### config.mk
export PLATFORM = asap7
export DESIGN_NAME = usrt_trn
export DESIGN_NICKNAME = d
export VERILOG_FILES = /design/src/rtl/usrt_trn.sv
export SDC_FILE = /design/constraint.sdc
export NUM_CORES = 1
export LEC_CHECK = 0
export ABC_AREA = 0
export BUFFER_PORTS_ARGS = -buffer_cell BUFx3_ASAP7_75t_R
export CORE_UTILIZATION = 53
export CORNER = TC
export CTS_CLUSTER_SIZE = 10
export DETAILED_ROUTE_END_ITERATION = 8
export PLACE_DENSITY = 0.76
export SETUP_SLACK_MARGIN = 20.0
export SYNTH_ARGS = -nofsm -noshare
export SYNTH_HDL_FRONTEND = slang
export SYNTH_SLANG_ARGS = --single-unit
### constraint.sdc
# times in ps, capacitances in fF
create_clock -name clk -period 755 [get_ports clk]
set_input_delay 75.5 -clock clk [delete_from_list [all_inputs] [get_ports clk]]
set_output_delay 75.5 -clock clk [all_outputs]
set_load 3 [all_outputs]
### src/rtl/usrt_trn.sv
// usrt_trn: FIFO-buffered synchronous serial transmitter.
// Each byte goes out as a 10-bit frame (start, 8 data LSB first, stop) alongside a self-generated serial clock.
module usrt_trn #(
  parameter int CLK_DIV    = 8,
  parameter int FIFO_DEPTH = 4,
  parameter int GAP_BITS   = 1
) (
  input  logic                          clk,
  input  logic                          rst,
  input  logic                          wr_en,
  input  logic [7:0]                    wr_data,
  output logic                          full,
  output logic                          empty,
  output logic [$clog2(FIFO_DEPTH):0]   level,
  output logic                          overflow,
  output logic                          busy,
  output logic                          tx_done,
  output logic                          usrt_clk,
  output logic                          usrt_tx
);
  localparam int AW       = $clog2(FIFO_DEPTH);
  localparam int LW       = AW + 1;
  localparam int GAP_CLKS = 2 * CLK_DIV * GAP_BITS;
  localparam int CNT_MAX  = GAP_CLKS > CLK_DIV ? GAP_CLKS : CLK_DIV;
  localparam int CW       = $clog2(CNT_MAX + 1);
  typedef enum logic [1:0] {IDLE, SHIFT, GAP, DONE} state_t;
  state_t        state_q, state_d;
  logic [7:0]    mem_q [FIFO_DEPTH];
  logic [AW-1:0] wptr_q, wptr_d, rptr_q, rptr_d;
  logic [LW-1:0] level_q, level_d;
  logic [CW-1:0] cnt_q, cnt_d;
  logic [3:0]    bit_q, bit_d;
  logic [9:0]    sr_q, sr_d;
  logic          full_q, empty_q, ovf_q, ovf_d, busy_q, done_q;
  logic          uclk_q, uclk_d, tx_q, tx_d;
  logic          push, pop, tc;
  always_comb begin
    push    = wr_en && !full_q;
    pop     = state_q == IDLE && !empty_q;
    tc      = cnt_q == CW'(CLK_DIV - 1);
    wptr_d  = push ? wptr_q + 1'b1 : wptr_q;
    rptr_d  = pop ? rptr_q + 1'b1 : rptr_q;
    level_d = level_q + LW'(push) - LW'(pop);
    // full is judged before any same-cycle pop, so a write while full is always lost
    ovf_d   = ovf_q || (wr_en && full_q);
    state_d = state_q;
    cnt_d   = cnt_q;
    bit_d   = bit_q;
    sr_d    = sr_q;
    uclk_d  = uclk_q;
    tx_d    = tx_q;
    case (state_q)
      IDLE: if (pop) begin
        state_d = SHIFT;
        sr_d    = {1'b1, mem_q[rptr_q], 1'b0};
        cnt_d   = '0;
        bit_d   = '0;
        uclk_d  = 1'b0;
        tx_d    = 1'b0;
      end
      SHIFT: begin
        cnt_d = tc ? '0 : cnt_q + 1'b1;
        if (tc && !uclk_q) uclk_d = 1'b1;
        else if (tc && bit_q != 4'd9) begin
          bit_d  = bit_q + 4'd1;
          sr_d   = sr_q >> 1;
          tx_d   = sr_q[1];
          uclk_d = 1'b0;
        end else if (tc) state_d = GAP_BITS == 0 ? DONE : GAP;
      end
      GAP: begin
        cnt_d   = cnt_q + 1'b1;
        state_d = cnt_q == CW'(GAP_CLKS - 1) ? DONE : GAP;
      end
      default: state_d = IDLE;
    endcase
  end
  always_ff @(posedge clk or posedge rst) begin
    if (rst) begin
      state_q <= IDLE;
      wptr_q  <= '0;
      rptr_q  <= '0;
      level_q <= '0;
      cnt_q   <= '0;
      bit_q   <= '0;
      sr_q    <= '0;
      full_q  <= 1'b0;
      empty_q <= 1'b1;
      ovf_q   <= 1'b0;
      busy_q  <= 1'b0;
      done_q  <= 1'b0;
      uclk_q  <= 1'b1;
      tx_q    <= 1'b1;
    end else begin
      state_q <= state_d;
      wptr_q  <= wptr_d;
      rptr_q  <= rptr_d;
      level_q <= level_d;
      cnt_q   <= cnt_d;
      bit_q   <= bit_d;
      sr_q    <= sr_d;
      full_q  <= level_d == LW'(FIFO_DEPTH);
      empty_q <= level_d == '0;
      ovf_q   <= ovf_d;
      busy_q  <= state_d != IDLE || level_d != '0;
      done_q  <= state_d == DONE;
      uclk_q  <= uclk_d;
      tx_q    <= tx_d;
    end
  end
  always_ff @(posedge clk) if (push) mem_q[wptr_q] <= wr_data;
  assign full     = full_q;
  assign empty    = empty_q;
  assign level    = level_q;
  assign overflow = ovf_q;
  assign busy     = busy_q;
  assign tx_done  = done_q;
  assign usrt_clk = uclk_q;
  assign usrt_tx  = tx_q;
endmodule

==> run_results.csv, run 1 <==
group,metric,value,unit
clock_tree,hold_buffers,0,
clock_tree,htreeDepth,3,
final_layout,diodes,0,
setup_path,r2r_slack,328,ps
routing,drt_wl_total,722,um
logic_synthesis,synth_cells,352,
placement,dp.cells,456,
routing,postRouteAntennaNets,0,
sta,drv_slew,0,
logic_synthesis,synthAdderAreaFrac,0.689,%
pwr,leakagePower,42.3,nW
setup_path,end_kind,"register",
setup_path,r2r_end,"busy",
setup_path,rr_startpoint,"state_q[1]",
routing,vias,3082,
clock_tree,cts-root-buf,"BUFx2",
setup_path,path_cells,"AND3x2, XOR2x2, OR2x2, FAx1, OR4x1",
logic_synthesis,synth_compound_area_share,22.1,%
final_layout,area.growth.synth_to_final,10.1,%
clock_tree,post-cts-setup-buffers,0,
placement,dp_slack,336,ps
final_layout,final_common_cell,"INVx1",
min_path,holdCritPathClass,"in -> reg",
setup_path,crit_slowest_cell,"DFFASRHQNx1",
setup_path,arrival,484,ps
sta,post-route-period-util,56.5,%
sta,setup_slack,328,ps
setup_path,critical_path.max_fanout,23,
sta,slew_headroom,48.6,%
logic_synthesis,ys_seq_area_share,45.6,%
setup_path,r2r_cells,5,
floorplanning,std_cell_rows,35,
floorplanning,die_area,134,um2
sta,worst_slew_pin_slew,164,ps
setup_path,max_stage_delay,132,ps
sta,hold_viol,0,
min_path,hp-start,"wr_en",
routing,drc,0,
logic_synthesis,synth.top_cell.area_share,26.5,%
logic_synthesis,syn_area,48.7,um2
logic_synthesis,synth_comb_area_leader,"compound AO/OA/AOI/OAI gates",
clock_tree,cts_tree,"done",
clock_tree,cts_resized,0,
sta,fin_tns_setup,0,ps
sta,final-setup-viol-count,0,
setup_path,path_class,"reg -> reg",
logic_synthesis,yosys-top-cells-area,"DFFASRHQNx1, DFFHQNx1, OA21x2",
setup_path,start_kind,"register",
routing,detail_route.vias_per_cell,6.53,
pwr,ir_drop,1530,uV
pwr,p_total,0.346,mW
routing,wl_m2,298,um
clock_tree,cts-buffers-inserted,9,
logic_synthesis,ys_types,33,
run,maxCapViolCount,0,
routing,m3_length,341,um
clock_tree,clock-sinks,66,
final_layout,drive_above_1_share,29.1,%
floorplanning,dieWidth,11.6,um
routing,wl_per_cell,1.53,um
global_routing,gr-total-overflow,0,
floorplanning,fp.dieH,11.6,um
sta,fin_skew,6.52,ps
final_layout,fin_cells,472,
floorplanning,ioPinCount,21,
min_path,min_path_cells,2,
global_routing,track_usage,7.04,%
outcome,run_status,"complete, no violations",
setup_path,timing.critical_path.buf_inv,0,
min_path,whs_endpoint,"overflow",
placement,hpwlAfterDp,497,um
clock_tree,clock_path_buffers,2,
final_layout,fin_nets,409,
setup_path,path_delay_family,"simple AND/OR/NAND/NOR gates",
routing,route.m4.wl,60,um
final_layout,most-common-layout-cells,"INVx1, NAND2x1, OA21x2, DFFASRHQNx1, TIEHIx1",
logic_synthesis,postSynthAreaPerCell,0.138,um2
logic_synthesis,synth-xor-area-share,3.29,%
clock_tree,clock_latency,63,ps
final_layout,fill_cells,491,
sta,fin_crit,427,ps
routing,firstDrtPassIters,4,
setup_path,cp.required,812,ps
placement,port-buffer-count,20,
global_routing,grt_max_degree,35,
routing,dr.first_iter.drc_count,106,
sta,fmax,2.34,GHz
clock_tree,clk_pin_slew,35,ps
global_routing,grt_pass1_wl,1.24,mm
pwr,power_density,6450,mW/mm2
final_layout,utilization,59.4,%
logic_synthesis,ys_ff_latch,66,
logic_synthesis,yosys_warnings,1,
logic_synthesis,synth_area_leader_cell,"DFFASRHQNx1",
placement,gp_congestion,0.585,
sta,rsz0062_at_grt,"false",
global_routing,grt_pass1_vias,2842,
floorplanning,start_util,53.9,%
logic_synthesis,synthSimpleGateAreaFrac,20.1,%
floorplanning,core,90.3,um2
==> per-stage QoR <==
| stage | hold WS (ps) | instance area, um2 |
|---|---|---|
| floorplan | 56.0 | 50.1 |
| global placement | 58.5 | 52.3 |
| detailed placement | 59.7 | 52.3 |
| CTS | 25.2 | 53.6 |
| global route | 20.8 | 53.6 |
| finish | 27.7 | 53.6 |
==> per-layer routing <==
| layer | global-route usage, % | up-vias | part of all wire [%] |
|---|---|---|---|
| M5 | 2.28 | 0 | 2.9 |
| M2 | 16.8 | 1681 | 41 |
| M7 | 0 | - | 0 |
| M1 | - | 1234 | - |
| M4 | 2.56 | 22 | 8.3 |
| M6 | 0 | 0 | 0 |
| M3 | 13.1 | 145 | 47 |
==> layout make-up <==
type | count | area (um2) | share of cell area (%)
multi-input cells | 216 | 22.5 | 42.0
flip-flops and latches | 66 | 22.2 | 41.4
inverters | 48 | 2.13 | 3.97
well taps | 70 | 2.04 | 3.81
repair buffers | 22 | 1.92 | 3.59
tie cells | 34 | 1.49 | 2.77
clock buffers | 14 | 1.15 | 2.15
clock inverters | 2 | 0.146 | 0.272
==> worst max-delay path by stage <==
stage	startpoint	to	slack (ps)	cells after the start
final	state_q[1]	busy	328	5
after global routing	state_q[1]	busy	314	5
after CTS	state_q[1]	busy	331	5
after detailed placement	state_q[1]	busy	336	5
after global placement	state_q[1]	busy	345	5
after floorplan	state_q[1]	busy	438	5
==> power by group <==
group	switching (mW)	internal, mW	total [mW]
clock	0.0355	0.0227	0.0582
combinational	0.0547	0.0649	0.120
sequential	0.0240	0.144	0.168
==> registers in the layout, summed over array words and instances (netlist names) <==
signal,count
full,1
overflow,1
level,3
tx_done,1
cnt_q,5
wptr_q,2
empty,1
bit_q,4
busy,1
mem_q,32
usrt_clk,1
sr_q,9
state_q,2
usrt_tx,1
rptr_q,2
==> synthesized netlist by cell type <==
cell type and count:
AND3x1 10, AND2x2 12, TIEHIx1 1, AND4x2 1, AND4x1 8, OA21x2 34
INVx2 2, AO21x2 1, XNOR2x2 8, MAJx2 1, NOR3x2 1, NOR3x1 2
AOI21x1 5, AND3x2 1, OA211x2 13, OR4x1 2, OR2x2 3, DFFASRHQNx1 34
OR3x1 7, NOR2x1 22, AO221x1 17, BUFx2 16, DFFHQNx1 32, XOR2x2 2
INVx1 46, OAI22x1 1, AO21x1 23, AO32x1 1, OAI21x1 3, FAx1 1
BUFx6f 3, NAND2x1 37, BUFx3 2
==> kinds of logic after synthesis <==
logic type | Yosys count
other cells | 1
simple gates | 106
compound gates | 98
flops | 66
fa+ha+maj | 2
xor+xnor | 10
buf+inv | 69
Power figures use the tool's default switching activity.
==> run 2, diff against run 1 <==
- ABC_AREA: 0 -> 1
- clock period: 755 -> 423 ps (I/O delays scaled with it)
==> run_results.csv, run 2 <==
group,metric,value,unit
logic_synthesis,synth_area_leader_cell,"DFFASRHQNx1",
final_layout,fill_cells,478,
sta,post-route-period-util,80.8,%
clock_tree,cts-buffers-inserted,9,
floorplanning,dieWidth,11.8,um
sta,rsz0062_at_grt,"false",
clock_tree,cts-root-buf,"BUFx2",
clock_tree,cts_tree,"done",
floorplanning,fp.dieH,11.8,um
placement,placedInstanceArea,54.7,um2
pwr,leakagePower,46.5,nW
setup_path,critical_path.max_fanout,5,
global_routing,gr-total-overflow,0,
clock_tree,clk_pin_slew,37,ps
sta,fin_skew,6.32,ps
setup_path,rr_startpoint,"state_q[0]",
sta,fin_tns_setup,0,ps
final_layout,area.growth.synth_to_final,14.9,%
sta,worst_slew_pin_slew,208,ps
global_routing,track_usage,7.04,%
logic_synthesis,synth.top_cell.area_share,25.6,%
floorplanning,start_util,54.9,%
min_path,holdCritPathClass,"in -> async",
sta,drv_slew,0,
final_layout,regMostFlops,"mem_q",
setup_path,start_kind,"register",
routing,postRouteAntennaNets,0,
routing,route.m4.wl,52,um
setup_path,max_stage_delay,85,ps
routing,dr.first_iter.drc_count,40,
global_routing,grt_pass1_wl,1.28,mm
logic_synthesis,ys.flop_type,"DFFASRHQNx1",
sta,fmax,2.93,GHz
outcome,run_status,"complete, no violations",
placement,hpwlAfterDp,539,um
pwr,ir_drop,3130,uV
logic_synthesis,synth_cells,368,
clock_tree,clock-sinks,66,
clock_tree,clock_path_buffers,2,
setup_path,path_class,"reg -> reg",
final_layout,reg.largest.list,"mem_q (32), sr_q (9), cnt_q (5)",
floorplanning,ioPinCount,21,
logic_synthesis,ys_ff_latch,66,
setup_path,setup.worst_path.start,"state_q[0]",
setup_path,path_delay_family,"simple AND/OR/NAND/NOR gates",
pwr,p_total,0.663,mW
routing,m3_length,356,um
setup_path,cp.required,470,ps
sta,fin_crit,342,ps
floorplanning,std_cell_rows,35,
final_layout,diodes,0,
logic_synthesis,yosysMostFrequentCell,"INVx1",
logic_synthesis,ys_types,30,
setup_path,arrival,389,ps
placement,dp_slack,90.2,ps
logic_synthesis,async_flop_share,51.5,%
final_layout,drive_above_1_share,21.4,%
clock_tree,cts_resized,0,
logic_synthesis,ys_seq_area_share,44.1,%
logic_synthesis,syn_area,50.4,um2
sta,slew_headroom,34.9,%
run,maxCapViolCount,0,
logic_synthesis,synth_common_cells,"INVx1, OAI21x1, NOR2x1, DFFASRHQNx1, DFFHQNx1",
setup_path,timing.critical_path.buf_inv,0,
final_layout,fin_nets,442,
routing,drt_wl_total,729,um
routing,wl_per_cell,1.44,um
logic_synthesis,yosys_warnings,1,
floorplanning,core,91.9,um2
routing,detail_route.vias_per_cell,6.12,
clock_tree,clock_latency,64,ps
logic_synthesis,postSynthAreaPerCell,0.137,um2
setup_path,end_kind,"register",
sta,hold_viol,0,
setup_path,r2r_cells,6,
routing,firstDrtPassIters,3,
final_layout,postLayoutCellArea,57.9,um2
routing,wl_m2,299,um
placement,port-buffer-count,20,
sta,final-setup-viol-count,0,
routing,drc,0,
clock_tree,post-cts-setup-buffers,0,
final_layout,most-common-layout-cells,"INVx1, OAI21x1, NOR2x1",
sta,setup_slack,81.2,ps
setup_path,r2r_end,"empty",
routing,vias,3093,
final_layout,largest_reg_flops,32,
setup_path,r2r_slack,81,ps
final_layout,final_common_cell,"INVx1",
setup_path,crit_slowest_cell,"DFFASRHQNx1",
setup_path,path_cells,"NAND3x1, NOR2x1, OAI21x1, FAx1, AOI21x1, AND2x2",
final_layout,utilization,63.1,%
logic_synthesis,yosys-top-cells-area,"DFFASRHQNx1, DFFHQNx1, OAI21x1",
clock_tree,htreeDepth,3,
floorplanning,die_area,138,um2
pwr,power_density,11400,mW/mm2
global_routing,grt_pass1_vias,2933,
placement,gp_congestion,0.545,
global_routing,grt_max_degree,20,
run 2: worst max path at each step:
stage / end / slack [ps] / cells past startpoint
after global routing: empty / 71 / 6
after global placement: empty / 95 / 6
after floorplan: full / 109 / 8
after detailed placement: full / 90 / 6
final: empty / 81 / 6
after CTS: empty / 83 / 6
run 2: through the flow:
| step | instances | hold WS [ps] |
|---|---|---|
| 2_1_floorplan | 401 | 49.5 |
| 6_report | 505 | 6.43 |
| 5_1_grt | 505 | 3.26 |
| 3_3_place_gp | 480 | 58.9 |
| 4_1_cts | 505 | 7.12 |
| 3_5_place_dp | 480 | 59.3 |
run 2: logic make-up (layout without fill, tap and decap cells):
group                    after synthesis  after routing  share of synthesized area, %
flip-flops                            66             66                          44.1
XOR/XNOR                              10             10                          3.18
AND/OR/NAND/NOR                       93             93                          17.9
AO/OA/AOI/OAI                        114            114                          25.5
other                                  1             34                        0.0868
adder cells (fa/ha/maj)                1              1                         0.405
buffers and inverters                 83            117                          8.85
run 2: report_power, final:
part | switching [mW] | internal, mW
sequential | 0.0297 | 0.247
clock | 0.0724 | 0.113
combinational | 0.103 | 0.0972
total | 0.205 | 0.458
run 2: timing repair:
item,4_1_cts,5_1_grt
endpoints found under the setup margin,0,0
hold buffers,9,0
hold endpoints to repair,17,0
run 2: layout make-up:
| type | instances | area (um2) | area share, % |
|---|---|---|---|
| multi-input cells | 218 | 23.7 | 40.9 |
| repair buffers | 33 | 2.76 | 4.76 |
| tie cells | 34 | 1.49 | 2.57 |
| flip-flops and latches | 66 | 22.2 | 38.4 |
| clock buffers | 14 | 2.38 | 4.10 |
| well taps | 70 | 2.04 | 3.52 |
| inverters | 68 | 3.18 | 5.49 |
| clock inverters | 2 | 0.175 | 0.302 |
run 2: routing by layer:
metal | share of wire [%] | global-route usage, %
M7 | 0 | 0
M6 | 0 | 0
M5 | 2.7 | 2.30
M4 | 7.1 | 1.96
M3 | 49 | 13.7
M2 | 41 | 16.6
